This run uses the ASAP7 PDK with modified .lib files. The gates' delay, capacitance and power values were changed, so the results differ from those of the original ASAP7. The other PDK files (.lef, .gds, wire RC) are unchanged.

`src/rtl/timer_counter_if.sv`:
```
// Bus interface for timer_counter: word address, write strobe, write data,
// combinational read data and the interrupt request line.
interface timer_counter_if;
  logic [31:2] Addr;
  logic        WE;
  logic [31:0] Din;
  logic [31:0] Dout;
  logic        IRQ;

  modport master (output Addr, WE, Din, input Dout, IRQ);
  modport slave  (input Addr, WE, Din, output Dout, IRQ);
endinterface

```
`src/rtl/timer_counter.sv`:
```
// timer_counter: memory-mapped down-counter with one-shot (mode 0/2/3) and
// auto-reload (mode 1) operation and a maskable interrupt.
// Registers: 0 CTRL {IM, MODE[1:0], EN}, 1 PRESET, 2 COUNT (read-only),
// 3 reserved. Optional macro TC_STATUS_EN turns offset 3 into a status
// register reading {31'b0, irq_flag} with write-1-to-clear on bit 0.
module timer_counter (
  input  logic           clk,
  input  logic           reset,
  timer_counter_if.slave bus
);

  typedef enum logic [1:0] {
    IDLE = 2'd0,
    LOAD = 2'd1,
    CNT  = 2'd2,
    INT  = 2'd3
  } state_t;

  localparam logic [1:0] SEL_CTRL   = 2'd0;
  localparam logic [1:0] SEL_PRESET = 2'd1;
  localparam logic [1:0] SEL_COUNT  = 2'd2;
  localparam logic [1:0] MODE_RELOAD = 2'd1;

  state_t      state_q, state_d;
  logic [3:0]  ctrl_q, ctrl_d;
  logic [31:0] preset_q, preset_d;
  logic [31:0] count_q, count_d;
  logic        irq_flag_q, irq_flag_d;
  logic        expire;

  logic [1:0]  sel;
  logic        wr_ctrl;
  logic        wr_preset;
  logic [31:0] dout;

  // Upper address bits are intentionally not decoded.
  logic        unused_addr;
  assign unused_addr = ^bus.Addr[31:4];

  assign sel       = bus.Addr[3:2];
  assign wr_ctrl   = bus.WE && (sel == SEL_CTRL);
  assign wr_preset = bus.WE && (sel == SEL_PRESET);

  // FSM state register.
  always_ff @(posedge clk) begin
    if (reset) begin
      state_q <= IDLE;
    end else begin
      state_q <= state_d;
    end
  end

  // FSM next-state logic together with the counter and flag updates it drives.
  always_comb begin
    state_d = state_q;
    count_d = count_q;
    expire  = 1'b0;
    case (state_q)
      IDLE: begin
        if (ctrl_q[0]) state_d = LOAD;
      end
      LOAD: begin
        count_d = preset_q;
        state_d = CNT;
      end
      CNT: begin
        if (!ctrl_q[0]) begin
          state_d = IDLE;
        end else if (count_q > 32'd1) begin
          count_d = count_q - 32'd1;
        end else begin
          // PRESET=0 lands here on the first CNT cycle, behaving like PRESET=1.
          count_d = '0;
          expire  = 1'b1;
          state_d = INT;
        end
      end
      INT: begin
        state_d = IDLE;
      end
      default: begin
        state_d = IDLE;
      end
    endcase
  end

  // CPU-visible register next values; a CPU write to CTRL beats the FSM's EN clear.
  always_comb begin
    ctrl_d     = ctrl_q;
    preset_d   = preset_q;
    irq_flag_d = irq_flag_q;

    if (state_q == INT) begin
      if (ctrl_q[2:1] == MODE_RELOAD) begin
        irq_flag_d = 1'b0;
      end else begin
        ctrl_d[0] = 1'b0;
      end
    end

    if (wr_ctrl) begin
      ctrl_d     = bus.Din[3:0];
      irq_flag_d = 1'b0;
    end

    if (wr_preset) begin
      preset_d   = bus.Din;
      irq_flag_d = 1'b0;
    end

`ifdef TC_STATUS_EN
    if (bus.WE && (sel == 2'd3) && bus.Din[0]) begin
      irq_flag_d = 1'b0;
    end
`endif

    // Expiry on the same edge as a clearing write still raises the flag.
    if (expire) begin
      irq_flag_d = 1'b1;
    end
  end

  // Register file, counter and interrupt flag.
  always_ff @(posedge clk) begin
    if (reset) begin
      ctrl_q     <= '0;
      preset_q   <= '0;
      count_q    <= '0;
      irq_flag_q <= 1'b0;
    end else begin
      ctrl_q     <= ctrl_d;
      preset_q   <= preset_d;
      count_q    <= count_d;
      irq_flag_q <= irq_flag_d;
    end
  end

  // Combinational read mux.
  always_comb begin
    dout = '0;
    case (sel)
      SEL_CTRL:   dout = {28'd0, ctrl_q};
      SEL_PRESET: dout = preset_q;
      SEL_COUNT:  dout = count_q;
      default: begin
`ifdef TC_STATUS_EN
        dout = {31'd0, irq_flag_q};
`else
        dout = '0;
`endif
      end
    endcase
  end

  assign bus.Dout = dout;
  assign bus.IRQ  = irq_flag_q & ctrl_q[3];

endmodule

```
`src/flat_wrapper.sv`:
```
// flat-port wrapper written by rule: the top's interface ports become plain ports
module timer_counter_flat 
  (clk, reset, bus_Addr, bus_WE, bus_Din, bus_Dout, bus_IRQ);
  timer_counter_if bus_i ();
  input  logic clk;
  input  logic reset;
  input wire logic [$bits(bus_i.Addr)-1:0] bus_Addr;
  input wire logic [$bits(bus_i.WE)-1:0] bus_WE;
  input wire logic [$bits(bus_i.Din)-1:0] bus_Din;
  output wire logic [$bits(bus_i.Dout)-1:0] bus_Dout;
  output wire logic [$bits(bus_i.IRQ)-1:0] bus_IRQ;
  assign bus_i.Addr = bus_Addr;
  assign bus_i.WE = bus_WE;
  assign bus_i.Din = bus_Din;
  assign bus_Dout = bus_i.Dout;
  assign bus_IRQ = bus_i.IRQ;
  timer_counter u_core (.clk(clk), .reset(reset), .bus(bus_i));
endmodule
```
`config.mk`:
```
export PLATFORM = asap7
export DESIGN_NAME = timer_counter_flat
export DESIGN_NICKNAME = d
export VERILOG_FILES = /design/src/rtl/timer_counter_if.sv /design/src/rtl/timer_counter.sv /design/src/flat_wrapper.sv
export SDC_FILE = /design/constraint.sdc
export NUM_CORES = 1
export LEC_CHECK = 0
export BUFFER_PORTS_ARGS = -buffer_cell BUFx2_ASAP7_75t_R
export CAP_MARGIN = 20
export CORE_ASPECT_RATIO = 1.2
export CORE_MARGIN = 1.5
export CORE_UTILIZATION = 35
export CORNER = WC
export CTS_BUF_LIST = BUFx8_ASAP7_75t_R
export CTS_CLUSTER_DIAMETER = 8
export CTS_CLUSTER_SIZE = 25
export DETAILED_ROUTE_END_ITERATION = 7
export GPL_TIMING_DRIVEN = 0
export PLACE_DENSITY_LB_ADDON = 0.1
export SYNTH_ARGS = -nofsm -noshare
export SYNTH_HDL_FRONTEND = slang
export SYNTH_SLANG_ARGS = --single-unit
export WC_NLDM_LIB_FILES = /design/modified/asap7sc7p5t_AO_RVT_SS_nldm_211120.lib /design/modified/asap7sc7p5t_INVBUF_RVT_SS_nldm_220122.lib /design/modified/asap7sc7p5t_OA_RVT_SS_nldm_211120.lib /design/modified/asap7sc7p5t_SIMPLE_RVT_SS_nldm_211120.lib /design/modified/asap7sc7p5t_SEQ_RVT_SS_nldm_220123.lib
```
`constraint.sdc`:
```
# times in ps, capacitances in fF
create_clock -name clk -period 401 [get_ports clk]
set_clock_uncertainty 20 [all_clocks]
set_input_delay 120.3 -clock clk [delete_from_list [all_inputs] [get_ports clk]]
set_output_delay 120.3 -clock clk [all_outputs]
set_load 0.5 [all_outputs]
```
`asap7_excerpts/config.mk`:
```
# Excerpt of asap7/config.mk
# A value set with ?= is a default, which the design's own settings replace.
export DONT_USE_CELLS          = *x1p*_ASAP7* *xp*_ASAP7*
export DONT_USE_CELLS          += SDF* ICG*
export MIN_ROUTING_LAYER       ?= M2
export MIN_CLK_ROUTING_LAYER   ?= M4
export MAX_ROUTING_LAYER       ?= M7
```
`asap7_excerpts/tech.lef`:
```
# Excerpt of asap7/lef/asap7_tech_1x_201209.lef
LAYER M2
  TYPE ROUTING ;
  DIRECTION HORIZONTAL ;
  WIDTH 0.018 ;
  PITCH 0.045 0.036 ;
END M2
LAYER M3
  TYPE ROUTING ;
  DIRECTION VERTICAL ;
  PITCH 0.036 ;
  WIDTH 0.018 ;
END M3
LAYER M4
  TYPE ROUTING ;
  DIRECTION HORIZONTAL ;
  PITCH 0.048 ;
  WIDTH 0.024 ;
END M4
LAYER M5
  TYPE ROUTING ;
  DIRECTION VERTICAL ;
  PITCH 0.048 ;
  WIDTH 0.024 ;
END M5
LAYER M6
  TYPE ROUTING ;
  DIRECTION HORIZONTAL ;
  PITCH 0.064 ;
  WIDTH 0.032 ;
END M6
LAYER M7
  TYPE ROUTING ;
  DIRECTION VERTICAL ;
  PITCH 0.064 ;
  WIDTH 0.032 ;
  TYPE ROUTING ;
  DIRECTION VERTICAL ;
END M7
# Excerpt of asap7/lef/asap7sc7p5t_28_R_1x_220121a.lef
SITE asap7sc7p5t
  CLASS CORE ;
  SIZE 0.054 BY 0.270 ;
END asap7sc7p5t
```
`asap7_excerpts/setRC.tcl`:
```
# Excerpt of asap7/setRC.tcl
# Resistance in kohm and capacitance in fF, per um of wire. Final timing uses extracted values instead.
set_layer_rc -layer M2 -resistance 4.62311E-02 -capacitance 1.84542E-01
set_layer_rc -layer M3 -resistance 3.63251E-02 -capacitance 1.53955E-01
set_layer_rc -layer M4 -resistance 2.03083E-02 -capacitance 1.89434E-01
set_layer_rc -layer M5 -resistance 1.93005E-02 -capacitance 1.71593E-01
set_layer_rc -layer M6 -resistance 1.18619E-02 -capacitance 1.76146E-01
set_layer_rc -layer M7 -resistance 1.25311E-02 -capacitance 1.47030E-01
set_wire_rc -signal -resistance 3.23151E-02 -capacitance 1.73323E-01
set_wire_rc -clock -resistance 5.13971E-02 -capacitance 1.44549E-01
```
`asap7_excerpts/modified/cells.lib`:
```
/* modified .lib: these are not the original PDK's values */
/* Excerpt of the modified library that the flow read. Cells: for some kinds of gate, the type with
   the most total area after synthesis of run 1. It also covers part of the worst setup path after
   synthesis of run 1. Delay tables are given for some arcs of that path, cut to the rows and
   columns near its slews and loads. Of an arc's conditions, only those that set its delay on the
   path are kept. Further tables are examples, with their first few index points only. All files
   have the units and conditions of the first. Everything else is left out. */
/* /design/modified/asap7sc7p5t_AO_RVT_SS_nldm_211120.lib (modified) */
library (asap7sc7p5t_AO_RVT_SS_nldm_211120) {
  delay_model : table_lookup;
  capacitive_load_unit (1,ff);
  leakage_power_unit : "1pW";
  time_unit : "1ps";
  voltage_unit : "1V";
  input_threshold_pct_fall : 50;
  input_threshold_pct_rise : 50;
  nom_voltage : 0.63;
  output_threshold_pct_fall : 50;
  output_threshold_pct_rise : 50;
  slew_lower_threshold_pct_fall : 10;
  slew_lower_threshold_pct_rise : 10;
  slew_upper_threshold_pct_fall : 90;
  slew_upper_threshold_pct_rise : 90;
  lu_table_template (delay_template_7x7_x1) {
    variable_1 : input_net_transition;
    variable_2 : total_output_net_capacitance;
  }
  cell (AO21x1_ASAP7_75t_R) {
    area : 0.08748;
    leakage_power () {
      value : 2521;
    }
    pin (Y) {
      direction : output;
      function : "(A1 * A2) + (B)";
      timing () {
        related_pin : "A1";
        timing_sense : positive_unate;
        timing_type : combinational;
        cell_rise (delay_template_7x7_x1) {
          index_1 ("5, 10, 20");
          index_2 ("0.72, 1.44");
          values ( \
            "22.3227, 27.0728", \
            "23.465, 28.2179", \
            "25.6744, 30.3963" \
          );
        }
      }
    }
    pin (A1) {
      direction : input;
      capacitance : 0.38588;
    }
    pin (A2) {
      direction : input;
      capacitance : 0.396189;
    }
    pin (B) {
      direction : input;
      capacitance : 0.396856;
    }
  }
}
/* /design/modified/asap7sc7p5t_INVBUF_RVT_SS_nldm_220122.lib (modified) */
library (asap7sc7p5t_INVBUF_RVT_SS_nldm_211120) {
  lu_table_template (delay_template_7x7_x1) {
    variable_1 : input_net_transition;
    variable_2 : total_output_net_capacitance;
  }
  power_lut_template (power_template_7x7_x1) {
    variable_1 : input_transition_time;
    variable_2 : total_output_net_capacitance;
  }
  cell (BUFx2_ASAP7_75t_R) {
    area : 0.0729;
    leakage_power () {
      value : 3149.45;
    }
    pin (Y) {
      direction : output;
      function : "A";
      timing () {
        related_pin : "A";
        timing_sense : positive_unate;
        timing_type : combinational;
        cell_rise (delay_template_7x7_x1) {
          index_1 ("5, 10, 20, 40, 80");
          index_2 ("1.44, 2.88, 5.76, 11.52");
          values ( \
            "22.2105, 27.0314, 35.8225, 52.8231", \
            "23.9368, 28.7793, 37.48, 54.555", \
            "27.2063, 32.0051, 40.8043, 57.8123", \
            "33.3988, 38.2163, 47.0237, 63.9553", \
            "42.6731, 47.6262, 56.549, 73.6001" \
          );
        }
      }
      internal_power () {
        related_pin : "A";
        rise_power (power_template_7x7_x1) {
          index_1 ("5, 10, 20");
          index_2 ("1.44, 2.88, 5.76");
          values ( \
            "0.116394, 0.121695, 0.125844", \
            "0.114785, 0.119909, 0.124102", \
            "0.111245, 0.115586, 0.120013" \
          );
        }
      }
    }
    pin (A) {
      direction : input;
      capacitance : 0.39507;
    }
  }
  cell (INVx1_ASAP7_75t_R) {
    area : 0.04374;
    leakage_power () {
      value : 1697.18;
    }
    pin (Y) {
      direction : output;
      function : "!A";
      timing () {
        related_pin : "A";
        timing_sense : negative_unate;
        timing_type : combinational;
        cell_fall (delay_template_7x7_x1) {
          index_1 ("20, 40, 80");
          index_2 ("0.72, 1.44, 2.88");
          values ( \
            "7.45993, 9.66739, 13.5849", \
            "10.0592, 13.1788, 17.8776", \
            "13.5658, 18.0627, 24.6556" \
          );
        }
      }
    }
    pin (A) {
      direction : input;
      capacitance : 0.474588;
    }
  }
}
/* /design/modified/asap7sc7p5t_OA_RVT_SS_nldm_211120.lib (modified) */
library (asap7sc7p5t_OA_RVT_SS_nldm_211120) {
  lu_table_template (delay_template_7x7_x1) {
    variable_1 : input_net_transition;
    variable_2 : total_output_net_capacitance;
  }
  power_lut_template (power_template_7x7_x1) {
    variable_1 : input_transition_time;
    variable_2 : total_output_net_capacitance;
  }
  cell (OAI22x1_ASAP7_75t_R) {
    area : 0.1458;
    leakage_power () {
      value : 3710.06;
    }
    pin (Y) {
      direction : output;
      function : "(!A1 * !A2) + (!B1 * !B2)";
      timing () {
        related_pin : "A2";
        timing_sense : negative_unate;
        timing_type : combinational;
        when : "(!A1 * B1 * !B2)";
        cell_fall (delay_template_7x7_x1) {
          index_1 ("20, 40, 80");
          index_2 ("0.72, 1.44");
          values ( \
            "14.3808, 17.0519", \
            "18.6315, 22.1953", \
            "24.4635, 29.3777" \
          );
        }
      }
      internal_power () {
        related_pin : "B2";
        when : "(!A1 * A2 * !B1)";
        rise_power (power_template_7x7_x1) {
          index_1 ("5, 10, 20");
          index_2 ("0.72, 1.44, 2.88");
          values ( \
            "0.37642, 0.377613, 0.378676", \
            "0.371831, 0.37244, 0.375027", \
            "0.367993, 0.366692, 0.371003" \
          );
        }
      }
    }
    pin (A1) {
      direction : input;
      capacitance : 0.759507;
    }
    pin (A2) {
      direction : input;
      capacitance : 0.866088;
    }
    pin (B1) {
      direction : input;
      capacitance : 0.693134;
    }
    pin (B2) {
      direction : input;
      capacitance : 0.799622;
    }
  }
}
/* /design/modified/asap7sc7p5t_SIMPLE_RVT_SS_nldm_211120.lib (modified) */
library (asap7sc7p5t_SIMPLE_RVT_SS_nldm_211120) {
  lu_table_template (delay_template_7x7_x1) {
    variable_1 : input_net_transition;
    variable_2 : total_output_net_capacitance;
  }
  cell (AND3x1_ASAP7_75t_R) {
    area : 0.08748;
    leakage_power () {
      value : 3995.67;
    }
    pin (Y) {
      direction : output;
      function : "(A * B * C)";
      timing () {
        related_pin : "A";
        timing_sense : positive_unate;
        timing_type : combinational;
        cell_rise (delay_template_7x7_x1) {
          index_1 ("5, 10");
          index_2 ("0.72, 1.44, 2.88");
          values ( \
            "26.5377, 31.3652, 39.7404", \
            "27.5394, 32.3385, 40.7376" \
          );
        }
      }
    }
    pin (A) {
      direction : input;
      capacitance : 0.466368;
    }
    pin (B) {
      direction : input;
      capacitance : 0.434463;
    }
    pin (C) {
      direction : input;
      capacitance : 0.433792;
    }
  }
  cell (NAND2x1_ASAP7_75t_R) {
    area : 0.08748;
    leakage_power () {
      value : 1988.8;
    }
    pin (Y) {
      direction : output;
      function : "(!A) + (!B)";
      timing () {
        related_pin : "A";
        timing_sense : negative_unate;
        timing_type : combinational;
        cell_rise (delay_template_7x7_x1) {
          index_1 ("10, 20");
          index_2 ("5.76, 11.52, 23.04");
          values ( \
            "27.2236, 47.5138, 88.0528", \
            "29.2241, 49.5052, 90.0301" \
          );
        }
      }
    }
    pin (A) {
      direction : input;
      capacitance : 0.684425;
    }
    pin (B) {
      direction : input;
      capacitance : 0.684089;
    }
  }
  cell (NOR2x1_ASAP7_75t_R) {
    area : 0.08748;
    leakage_power () {
      value : 3354.27;
    }
    pin (Y) {
      direction : output;
      function : "(!A * !B)";
      timing () {
        related_pin : "A";
        timing_sense : negative_unate;
        timing_type : combinational;
        cell_rise (delay_template_7x7_x1) {
          index_1 ("5, 10");
          index_2 ("0.72, 1.44, 2.88");
          values ( \
            "10.7374, 14.318, 21.401", \
            "11.9941, 15.6013, 22.7134" \
          );
        }
      }
    }
    pin (A) {
      direction : input;
      capacitance : 0.714556;
    }
    pin (B) {
      direction : input;
      capacitance : 0.726297;
    }
  }
  cell (OR3x1_ASAP7_75t_R) {
    area : 0.08748;
    leakage_power () {
      value : 1550.24;
    }
    pin (Y) {
      direction : output;
      function : "(A) + (B) + (C)";
      timing () {
        related_pin : "A";
        timing_sense : positive_unate;
        timing_type : combinational;
        cell_rise (delay_template_7x7_x1) {
          index_1 ("5, 10, 20");
          index_2 ("0.72, 1.44, 2.88");
          values ( \
            "11.5505, 14.4766, 20.0837", \
            "12.5976, 15.5381, 21.1717", \
            "14.6858, 17.6108, 23.1803" \
          );
        }
      }
    }
    pin (A) {
      direction : input;
      capacitance : 0.400901;
    }
    pin (B) {
      direction : input;
      capacitance : 0.372959;
    }
    pin (C) {
      direction : input;
      capacitance : 0.37334;
    }
  }
  cell (XOR2x2_ASAP7_75t_R) {
    area : 0.16038;
    leakage_power () {
      value : 4476.48;
    }
    pin (Y) {
      direction : output;
      function : "(A * !B) + (!A * B)";
      timing () {
        related_pin : "A";
        timing_sense : positive_unate;
        timing_type : combinational;
        when : "!B";
        cell_rise (delay_template_7x7_x1) {
          index_1 ("5, 10");
          index_2 ("1.44, 2.88");
          values ( \
            "22.6776, 26.8692", \
            "23.6776, 27.8602" \
          );
        }
      }
    }
    pin (A) {
      direction : input;
      capacitance : 0.610024;
    }
    pin (B) {
      direction : input;
      capacitance : 0.648832;
    }
  }
}
/* /design/modified/asap7sc7p5t_SEQ_RVT_SS_nldm_220123.lib (modified) */
library (asap7sc7p5t_SEQ_RVT_SS_nldm_220123) {
  lu_table_template (delay_template_7x7) {
    variable_1 : input_net_transition;
    variable_2 : total_output_net_capacitance;
  }
  power_lut_template (passive_power_template_7x1) {
    variable_1 : input_transition_time;
  }
  cell (DFFHQNx1_ASAP7_75t_R) {
    area : 0.2916;
    leakage_power () {
      value : 5320.53;
    }
    pin (QN) {
      direction : output;
      function : "IQN";
      timing () {
        related_pin : "CLK";
        timing_sense : non_unate;
        timing_type : rising_edge;
        cell_rise (delay_template_7x7) {
          index_1 ("5, 10");
          index_2 ("0.72, 1.44");
          values ( \
            "48.2255, 53.5743", \
            "49.4903, 54.8355" \
          );
        }
      }
    }
    pin (CLK) {
      direction : input;
      capacitance : 0.397508;
      internal_power () {
        when : "(!D * !QN)";
        fall_power (passive_power_template_7x1) {
          index_1 ("5, 10");
          values ( \
            "0.52351, 0.521071" \
          );
        }
      }
    }
    pin (D) {
      direction : input;
      capacitance : 0.467006;
    }
    ff (IQN,IQNN) {
      clocked_on : "CLK";
      next_state : "!D";
    }
  }
}
```
# results with the modified .lib
== Use of the excerpt's cells after synthesis of run 1 ==
Cells by type
  DFFHQNx1: count 71, total area 20.704 µm²
  BUFx2: count 75, total area 5.468 µm²
  OAI22x1: count 33, total area 4.811 µm²
  NAND2x1: count 51, total area 4.461 µm²
  AO21x1: count 36, total area 3.149 µm²
  AND3x1: count 27, total area 2.362 µm²
  OR3x1: count 18, total area 1.575 µm²
  INVx1: count 29, total area 1.268 µm²
  XOR2x2: count 6, total area 0.962 µm²
  NOR2x1: count 8, total area 0.700 µm²
  other types (27): count 202, total area 25.078 µm²
  total: count 556, total area 70.538 µm²

== Cell delays on the worst setup path before layout of run 1 ==
Ideal clock, no wire load.
Launch
  kind: input to output
  arrival at the input port: 120.3 ps
Arcs
  BUFx2: timing arc A to Y, edges rise to rise, input slew 0.0 ps, load capacitance 5.51 fF, cell delay 33.4 ps
  INVx1: timing arc A to Y, edges rise to fall, input slew 40.5 ps, load capacitance 1.09 fF, cell delay 11.7 ps
  NAND2x1: timing arc A to Y, edges fall to rise, input slew 11.9 ps, load capacitance 7.72 fF, cell delay 34.5 ps
  BUFx2: timing arc A to Y, edges rise to rise, input slew 66.0 ps, load capacitance 8.66 fF, cell delay 61.8 ps
  OAI22x1: timing arc A2 to Y, edges rise to fall, input slew 61.2 ps, load capacitance 0.50 fF, cell delay 20.4 ps
At the end point
  arrival: 282.1 ps
  required time: 260.7 ps
  slack: -21.4 ps

# results with the modified .lib
==> impl_metrics.csv, run 1 <==
group,metric,value,unit
grt,gr-usage-m2,17.7,%
power_and_ir_drop,swShare,25.0,%
placed_design,routabilityCongestion,0.553,
route,wl,1900,µm
route,drc_errors,0,
power_and_ir_drop,power_frac_comb,24.4,%
power_and_ir_drop,p_sw,0.000104,W
placed_design,dp_cells,737,
timing,whs,50.0,ps
critical_path,max_stage_delay,35,ps
grt,grt_pass1_wl,2870,µm
critical_path,cp_slowest_cell,"BUFx6f",
route,antenna_left,0,
clock_network,cts.sinks,71,
final_layout,area_growth,17.0,%
status,status,"finished clean",
grt,overflow,0,
clock_network,clock-root-buffer,"BUFx8",
die,die_area,296,µm²
critical_path,crit_path_start_kind,"primary input",
grt,grt_pass1_vias,5222,
critical_path,r2r_slack,17,ps
job,cap_violations,0,
synthesis,yosys_warnings,1,
route,first_pass_iters,4,
clock_network,clk_pin_slew_worst_paths,19,ps
synthesis,syn_inst,556,
synthesis,yosysUniqueCellTypes,37,
final_layout,fin_nets,704,
route,wl_per_cell,2.52,µm
critical_path,crit_fanout,9,
synthesis,yosysSeqAreaShare,29.4,%
timing,slew_violations,0,
final_layout,finalNonFillerCells,756,
clock_network,postCtsHoldBufs,0,
worst_hold_path,holdPathEnd,"u_core.state_q[0]",
die,ios,98,
grt,busiest_layer,"M2",
die,coreArea,199,µm²
timing,min_period_over_period,98.6,%
placed_design,hpwl,1410,µm
power_and_ir_drop,sequentialPowerShare,50.0,%
route,route.m3.wl,948,µm
critical_path,arrival,255,ps
synthesis,ys_seq_elements,71,
worst_hold_path,min_delay_path_depth,2,
critical_path,crit_chain,"BUFx6f, INVx2, NAND2x2, BUFx6f, OAI22x1, BUFx2",
die,die_y,18.6,µm
synthesis,synth.avg_cell_area,0.127,µm²
synthesis,syn_nets,621,
route,wl_m4,115,µm
die,die_x,16.0,µm
clock_network,cts_buffer_depth,2,
critical_path,timing.rr.start,"u_core.state_q[1]",
power_and_ir_drop,p_int,0.000310,W
synthesis,synth_area,70.5,µm²
grt,grtUsagem4,1.95,%
timing,worst_slew_pin_slew,87.9,ps
clock_network,cts_buffers,9,
timing,relSlewSlack,72.5,%
power_and_ir_drop,ir_worst_vdd,1.39,mV
clock_network,cts_tree,"done",
critical_path,reg2reg_to,"u_core.count_q[29]",
critical_path,endpoint_kind,"output port",
clock_network,clk_latency,67,ps
timing,fmax,2530,MHz
grt,use_m3,16.1,%
grt,grt_usage,7.84,%
clock_network,htreeDepth,3,
timing,rsz0062_at_grt,"false",
power_and_ir_drop,pwr-share-clk,25.6,%
critical_path,critical_path_class,"in -> out",
route,drtIter0Drc,139,
die,start_util,35.5,%
timing,final-setup-viol-count,0,
worst_hold_path,hp-start,"u_core.ctrl_q[0]",
timing,timing.final.hold_violations,0,
timing,min_period,395,ps
critical_path,crit_top_cell,"BUFx6f",
grt,grt_max_degree,11,
final_layout,fin_util,41.5,%
final_layout,antenna_cells,0,
die,num_rows,57,
placed_design,portBuffers,67,
route,vias,5632,
route,drt-vias-per-instance,7.45,
critical_path,cp_data_required_time,261,ps
power_and_ir_drop,leakagePower,2230,nW
worst_hold_path,hold_path.class,"reg -> reg",
route,wl_m2,778,µm
final_layout,drive_gt1_share,44.5,%
critical_path,worstRegToRegCells,7,
power_and_ir_drop,powerDensity,5050,nW/µm²
-- cells in the final DEF (no fill, tap or decap), types with 4 or more instances in the layout --
master	instances
AOI21x1	23
AND2x2	19
AND4x1	22
XOR2x2	6
OR3x1	18
AND4x2	7
NAND2x1	49
BUFx8	9
BUFx2	133
AOI221x1	8
AND5x1	4
DFFHQNx1	71
BUFx6f	17
NOR2x1	8
BUFx12f	4
AND3x1	27
AOI211x1	5
AO21x1	36
OAI22x1	33
AO221x1	7
NAND3x1	4
BUFx3	8
OAI21x1	4
OA221x2	4
OA21x2	16
INVx1	29
OA211x2	41
-- metrics by stage --
stage          setup TNS (ps)  setup WS (ps)  total power, W  cell area [µm²]
6_report                    0           5.59        0.000416             82.5
3_3_place_gp            -1536          -52.9        0.000311             79.0
2_1_floorplan               0           11.1        0.000292             70.7
5_1_grt                     0          0.343        0.000429             82.5
4_1_cts                     0           1.40        0.000419             82.4
3_5_place_dp            -1594          -52.0        0.000312             79.0
-- how the worst max path moves through the flow --
stage                           start           end  slack (ps)
after floorplan           bus_Addr[0]   bus_Dout[0]          11
after global placement    bus_Addr[0]  bus_Dout[24]         -53
after detailed placement  bus_Addr[0]  bus_Dout[24]         -52
after CTS                 bus_Addr[0]  bus_Dout[24]           1
after global routing      bus_Addr[1]  bus_Dout[11]         0.3
final                     bus_Addr[1]  bus_Dout[23]           6
-- power groups by stage --
| stage | logic, W | clock network [W] | registers [W] |
|---|---|---|---|
| finish | 0.000102 | 0.000107 | 0.000208 |
| global placement | 0.0000972 | 0 | 0.000214 |
| detailed placement | 0.0000977 | 0 | 0.000214 |
| floorplan | 0.0000797 | 0 | 0.000213 |
| CTS | 0.000102 | 0.000109 | 0.000208 |
| global route | 0.000106 | 0.000114 | 0.000208 |
-- critical path, delay by kind of cell --
family	cells	cell delay, ps
buffers and inverters	4	93
AND/OR/NAND/NOR	1	24
AO/OA/AOI/OAI	1	14
-- routing by layer --
layer | vias to the layer above | part of all wire, %
M7 | - | 0
M6 | 0 | 0
M5 | 0 | 3.2
M4 | 69 | 6.0
M3 | 273 | 50
M2 | 3135 | 41
M1 | 2155 | -
-- Yosys cell counts, drive strengths merged --
cell type   n  area share, %
AND2       19            2.4
AND3       27            3.3
AND4       29            4.3
AND5        6            1.5
AO21       36            4.5
AO221       8            1.7
AO31        2           0.66
AO32        2           0.33
AOI21      23            3.8
AOI211      5            1.2
AOI221      8            2.3
BUF        96             11
DFFHQN     71             29
INV        29            1.8
NAND2      51            6.3
NAND3       4           0.91
NOR2        8           0.99
NOR3        1           0.23
OA21       16            2.3
OA211      41            6.8
OA221       4            1.3
OAI21       4           0.66
OAI22      33            6.8
OR2         1           0.12
OR3        18            2.2
OR4         3           0.43
OR5         2           0.33
XNOR2       3           0.68
XOR2        6            1.4
-- cell type report --
cell class,instances,area (µm²)
fill,1056,116
multi-input combinational,360,40.7
sequential,71,20.7
buffer,96,8.95
timing repair buffer,72,5.64
tap,114,3.32
clock buffer,9,1.57
inverter,29,1.33
clock inverter,5,0.277
-- kinds of logic after synthesis --
kind of cell / Yosys count / share of synthesized area, %
DFF: 71 / 29.4
and+or+nand+nor: 169 / 23.1
buffers and inverters: 125 / 13.1
AOI/OAI and AO/OA: 182 / 32.4
xor gates and xnor gates: 9 / 2.05
-- state kept, by name, indices dropped and copies added (netlist names) --
| register | count |
|---|---|
| u_core.state_q | 2 |
| u_core.ctrl_q | 4 |
| u_core.irq_flag_q | 1 |
| u_core.count_q | 32 |
| u_core.preset_q | 32 |
-- what timing repair did --
item | 4_1_cts | 5_1_grt
setup buffers | 2 | 0
pin swaps | 2 | 3
endpoints found under the setup margin | 30 | 30
gates resized for setup | 27 | 6
cloned | 3 | 0
Note: power is estimated with default switching activity, not from simulation.
==> inputs of run 2 (changes only) <==
CELL_PAD_IN_SITES_DETAIL_PLACEMENT = 0   (was default)
CELL_PAD_IN_SITES_GLOBAL_PLACEMENT = 1   (was default)
CORE_MARGIN = 2   (was 1.5)
# results with the modified .lib
==> impl_metrics.csv, run 2 (synthesized netlist as in run 1, its figures left out) <==
group,metric,value,unit
status,status,"finished clean",
clock_network,clk_latency,67,ps
route,drtIter0Drc,114,
route,drc_errors,0,
critical_path,worstRegToRegCells,7,
clock_network,cts_buffer_depth,2,
timing,fin_ws,7.50,ps
final_layout,mostFrequentLayoutCells,"126 x BUFx2, 71 x DFFHQNx1, 49 x NAND2x1",
grt,grt_usage,7.24,%
final_layout,reg_top3,"u_core.count_q (32), u_core.preset_q (32), u_core.ctrl_q (4)",
power_and_ir_drop,ir_worst_vdd,1.50,mV
critical_path,arrival,253,ps
clock_network,cts.sinks,71,
route,wl,2010,µm
final_layout,area_growth,17.6,%
route,wl_m2,808,µm
grt,grt_pass1_wl,3000,µm
route,route.m3.wl,1010,µm
timing,final-setup-viol-count,0,
final_layout,n_fill_cell,1030,
power_and_ir_drop,total_power,0.000429,W
critical_path,r2r_slack,8,ps
timing,slew_violations,0,
timing,rsz0062_at_grt,"false",
critical_path,cp_data_required_time,261,ps
placed_design,hpwl,1480,µm
placed_design,routabilityCongestion,0.567,
die,num_rows,57,
critical_path,crit_chain,"BUFx12f, INVx3, NAND2x2, BUFx6f, OAI22x1, BUFx2",
placed_design,dpl_worst_slack,-50.9,ps
final_layout,fin_nets,704,
clock_network,clk_pin_slew_worst_paths,21,ps
clock_network,cts_buffers,9,
timing,min_period_over_period,98.1,%
route,drt-vias-per-instance,7.46,
route,wl_per_cell,2.66,µm
critical_path,cp_slowest_cell,"BUFx6f",
die,ios,98,
timing,fmax,2540,MHz
critical_path,endpoint_kind,"output port",
timing,timing.final.hold_violations,0,
die,coreArea,199,µm²
critical_path,max_stage_delay,36,ps
final_layout,antenna_cells,0,
worst_hold_path,hp-start,"u_core.ctrl_q[0]",
critical_path,reg2reg_to,"u_core.count_q[29]",
route,vias,5653,
final_layout,layout_commonest_cell,"BUFx2",
final_layout,drive_gt1_share,44.9,%
die,start_util,35.5,%
clock_network,cts_tree,"done",
timing,min_period,393,ps
critical_path,critical_path_class,"in -> out",
job,cap_violations,0,
die,die_y,19.6,µm
worst_hold_path,holdPathEnd,"u_core.state_q[0]",
die,die_area,332,µm²
worst_hold_path,min_delay_path_depth,2,
critical_path,crit_path_start_kind,"primary input",
power_and_ir_drop,leakagePower,2260,nW
worst_hold_path,hold_path.class,"reg -> reg",
clock_network,htreeDepth,3,
power_and_ir_drop,powerDensity,5170,nW/µm²
grt,overflow,0,
die,die_x,17.0,µm
timing,relSlewSlack,69.1,%
route,wl_m4,126,µm
route,antenna_left,0,
placed_design,portBuffers,67,
critical_path,timing.rr.start,"u_core.state_q[1]",
critical_path,crit_fanout,9,
clock_network,clock-root-buffer,"BUFx8",
timing,worst_slew_pin_slew,98.7,ps
grt,grt_max_degree,13,
route,first_pass_iters,4,
grt,grt_pass1_vias,5295,
-- run 2: cell types whose count changed in the layout (fill, tap and decap cells not counted) --
cell,change
BUFx12f,+1
BUFx2,-7
BUFx3,+7
BUFx4f,+1
BUFx6f,-2
INVx1,-1
INVx2,-2
INVx3,+3
INVx5,+2
-- run 2: worst max path at each step --
stage / startpoint / end / slack [ps] / cells after the start
3_3_place_gp: bus_Addr[0] / bus_Dout[24] / -53 / 6
4_1_cts: bus_Addr[0] / bus_Dout[14] / 2 / 5
5_1_grt: u_core.state_q[1] / u_core.count_q[29] / 0.4 / 7
6_report: bus_Addr[1] / bus_Dout[6] / 8 / 6
2_1_floorplan: bus_Addr[0] / bus_Dout[0] / 11 / 5
3_5_place_dp: bus_Addr[0] / bus_Dout[24] / -51 / 6
-- run 2: timing repair --
item                       4_1_cts  5_1_grt
hold buffers                     0        0
resized for setup               31        9
setup buffers                    2        0
setup endpoints to repair       30       30
pin swaps                        2        2
cloned                           3        0
-- run 2: area by class of cell --
| class | count | area (µm²) | area share (%) |
|---|---|---|---|
| timing repair buffer | 72 | 5.72 | 6.89 |
| inverter | 29 | 1.33 | 1.60 |
| clock buffer | 9 | 1.57 | 1.90 |
| buffer | 96 | 9.07 | 10.9 |
| clock inverter | 7 | 0.539 | 0.650 |
| sequential | 71 | 20.7 | 25.0 |
| tap | 114 | 3.32 | 4.01 |
| multi-input combinational | 360 | 40.7 | 49.1 |
-- run 2: report_power, final --
group / total [W] / internal (W) / switching, W
sequential: 0.000208 / 0.000202 / 0.00000587
clock: 0.000118 / 0.0000579 / 0.0000604
combinational: 0.000102 / 0.0000547 / 0.0000458
total: 0.000429 / 0.000314 / 0.000112
-- run 2: per-stage QoR --
step	std cells	util [%]	hold slack, ps	setup TNS, ps	area, µm²
after floorplan	556	-	44.7	0	70.7
after global placement	737	39.7	51.4	-1473	79.0
after detailed placement	737	39.7	53.3	-1519	79.0
after CTS	758	41.7	53.4	0	82.8
after global routing	758	41.8	59.3	0	83.0
final	758	41.8	52.6	0	83.0
-- run 2: worst max-delay path: cells and delay by family --
family / cells / cell delay, ps
simple gates: 1 / 26
buf+inv: 4 / 89
compound gates: 1 / 14
-- run 2: layer usage --
metal / global-route usage (%) / part of all wire, % / vias to the layer above
M7: 0 / 0 / -
M6: 0 / 0 / 0
M5: 1.95 / 3.2 / 0
M4: 1.91 / 6.3 / 59
M3: 15.2 / 50 / 295
M2: 15.8 / 40 / 3142
M1: - / - / 2157
==> inputs of run 3 (changes only) <==
--- a/config.mk
+++ b/config.mk
@@ -6,4 +6,5 @@
 export NUM_CORES = 1
 export LEC_CHECK = 0
+export ABC_AREA = 1
 export BUFFER_PORTS_ARGS = -buffer_cell BUFx2_ASAP7_75t_R
 export CAP_MARGIN = 20
==> constraint.sdc (replaced) <==
# times in ps, capacitances in fF
create_clock -name clk -period 401 [get_ports clk]
set_clock_uncertainty 20 [all_clocks]
set_input_delay 60.15 -clock clk [delete_from_list [all_inputs] [get_ports clk]]
set_output_delay 60.15 -clock clk [all_outputs]
set_load 0.5 [all_outputs]
# results with the modified .lib
==> impl_metrics.csv, run 3 <==
group,metric,value,unit
critical_path,critical_path_class,"in -> out",
synthesis,syn_inst,686,
synthesis,ys_seq_elements,71,
power_and_ir_drop,ir_worst_vdd,1.93,mV
timing,rsz0062_at_grt,"false",
clock_network,postCtsHoldBufs,0,
placed_design,portBuffers,68,
critical_path,crit_fanout,10,
route,drtIter0Drc,88,
die,die_y,20.3,µm
final_layout,layout_commonest_cell,"NAND2x1",
clock_network,clk_pin_slew_worst_paths,22,ps
die,die_area,355,µm²
placed_design,dp_cells,872,
synthesis,synth_top_area_share,26.9,%
timing,min_period_over_period,85.4,%
clock_network,clk_latency,67,ps
synthesis,synthMostInstantiatedCell,"NAND2x1",
clock_network,cts_tree,"done",
critical_path,crit_chain,"BUFx2, NAND2x1, BUFx2, OAI22x1, BUFx2",
synthesis,yosys_warnings,1,
grt,grt_pass1_wl,2800,µm
critical_path,crit_path_start_kind,"primary input",
final_layout,fin_util,40.8,%
timing,slew_violations,0,
route,wl,1820,µm
final_layout,finalNonFillerCells,888,
die,start_util,36.0,%
placed_design,hpwl,1470,µm
grt,grt_max_degree,12,
route,first_pass_iters,2,
status,status,"finished clean",
synthesis,synth.avg_cell_area,0.112,µm²
timing,fmax,2920,MHz
power_and_ir_drop,leakagePower,2110,nW
synthesis,yosysTopAreaCell,"DFFHQNx1",
final_layout,fin_nets,830,
clock_network,cts.sinks,71,
final_layout,drive_gt1_share,32.9,%
synthesis,synth_area,77.1,µm²
critical_path,cp_num_buf_inv,3,
synthesis,yosysSeqAreaShare,26.9,%
clock_network,htreeDepth,3,
synthesis,async_flop_share,0,%
grt,grt_usage,6.32,%
synthesis,ys_top_cells_by_count,"159 x NAND2x1, 107 x INVx1, 71 x DFFHQNx1",
critical_path,endpoint_kind,"output port",
clock_network,cts-resized-gates,0,
timing,fin_setup_tns,0,ps
timing,worst_slew_pin_slew,90.2,ps
clock_network,cts_buffers,9,
power_and_ir_drop,powerDensity,5250,nW/µm²
critical_path,arrival,262,ps
final_layout,antenna_cells,0,
timing,min_period,343,ps
grt,overflow,0,
critical_path,cp_slowest_cell,"BUFx2",
synthesis,yosysUniqueCellTypes,27,
final_layout,area_growth,13.5,%
clock_network,cts_buffer_depth,2,
die,ios,98,
timing,relSlewSlack,71.8,%
timing,timing.final.hold_violations,0,
critical_path,max_stage_delay,68,ps
critical_path,crit_family,"buffers and inverters",
synthesis,syn_nets,751,
route,drt-vias-per-instance,5.97,
worst_hold_path,hold_path.class,"in -> reg",
timing,whs,15.5,ps
critical_path,crit_top_cell,"BUFx2",
synthesis,synthTopCellsByArea,"DFFHQNx1 27%, NAND2x1 18%, AO21x1 7.1%, INVx1 6.1%, OAI22x1 5.1%",
synthesis,synth_flop_cell,"DFFHQNx1",
die,num_rows,59,
route,vias,5299,
route,antenna_left,0,
timing,final-setup-viol-count,0,
job,cap_violations,0,
route,drc_errors,0,
critical_path,cp_data_required_time,321,ps
die,die_x,17.5,µm
placed_design,detailed_place.area,85.5,µm²
final_layout,mostFrequentLayoutCells,"159 x NAND2x1, 110 x INVx1, 91 x BUFx2",
placed_design,routabilityCongestion,0.550,
grt,grt_pass1_vias,5125,
route,wl_per_cell,2.05,µm
final_layout,finalInstanceArea,87.5,µm²
clock_network,post-cts-setup-buffers,0,
clock_network,clock-root-buffer,"BUFx8",
die,coreArea,214,µm²
final_layout,reg_top3,"u_core.count_q (32), u_core.preset_q (32), u_core.ctrl_q (4)",
[run 3: changes by cell type after synthesis, moves of 18 or more]
cell,change
AOI21x1,-20
AO21x1,+27
INVx2,+21
BUFx2,-52
AND3x1,-26
INVx1,+78
BUFx3,+27
AND2x2,-18
AND4x1,-22
NAND2x1,+108
OAI21x1,+21
NOR2x1,+29
[run 3: metrics by stage]
step	total power (W)	setup WS [ps]
after floorplan	0.000329	112
after global placement	0.000353	56.0
after detailed placement	0.000353	57.3
after CTS	0.000464	56.6
after global routing	0.000478	47.1
final	0.000460	58.4
[run 3: worst register-to-register path: stages (launching register included)]
cell      delay, ps
DFFHQNx1         62
INVx1            13
NAND2x1           8
INVx3             8
NAND2x1          17
INVx3            17
NOR2x2           24
BUFx4f           39
AO21x1           32
INVx1             8
OAI21x1          12
INVx2             5
[run 3: per-layer routing]
layer	global-route usage (%)	vias up	wire, µm
M1	-	2259	-
M2	13.8	2842	761
M3	13.1	143	899
M4	1.81	55	85
M5	1.93	0	71
M6	0	0	0
M7	0	-	0
[run 3: area by class of cell]
| cell class | count | area, µm² |
|---|---|---|
| Buffer | 69 | 6.58 |
| Clock buffer | 9 | 1.57 |
| Clock inverter | 7 | 0.437 |
| Fill cell | 1204 | 127 |
| Inverter | 131 | 6.15 |
| Multi-Input combinational cell | 415 | 43.7 |
| Sequential cell | 71 | 20.7 |
| Tap cell | 118 | 3.44 |
| Timing Repair Buffer | 68 | 4.96 |
[run 3: kinds of logic (layout without fill, tap and decap cells)]
kind of cell	after synthesis	after routing	share of synthesized area (%)
xor gates and xnor gates	28	28	5.83
AOI/OAI and AO/OA	155	155	22.3
DFF	71	71	26.9
and+or+nand+nor	232	232	28.5
buffers and inverters	200	284	16.5
[run 3: worst paths after layout]
path	from	cells after the start	endpoint	slack [ps]
setup reg to reg	u_core.state_q[1]	11	u_core.count_q[7]	125
setup / recovery	bus_Addr[0]	5	bus_Dout[28]	58
hold / removal	bus_Din[0]	4	u_core.ctrl_q[0]	16
hold reg to reg	u_core.ctrl_q[3]	2	u_core.ctrl_q[3]	50
[run 3: report_power, final]
part / switching [W] / internal, W
Combinational: 0.0000674 / 0.0000634
Sequential: 0.00000833 / 0.000205
Clock: 0.0000577 / 0.0000559
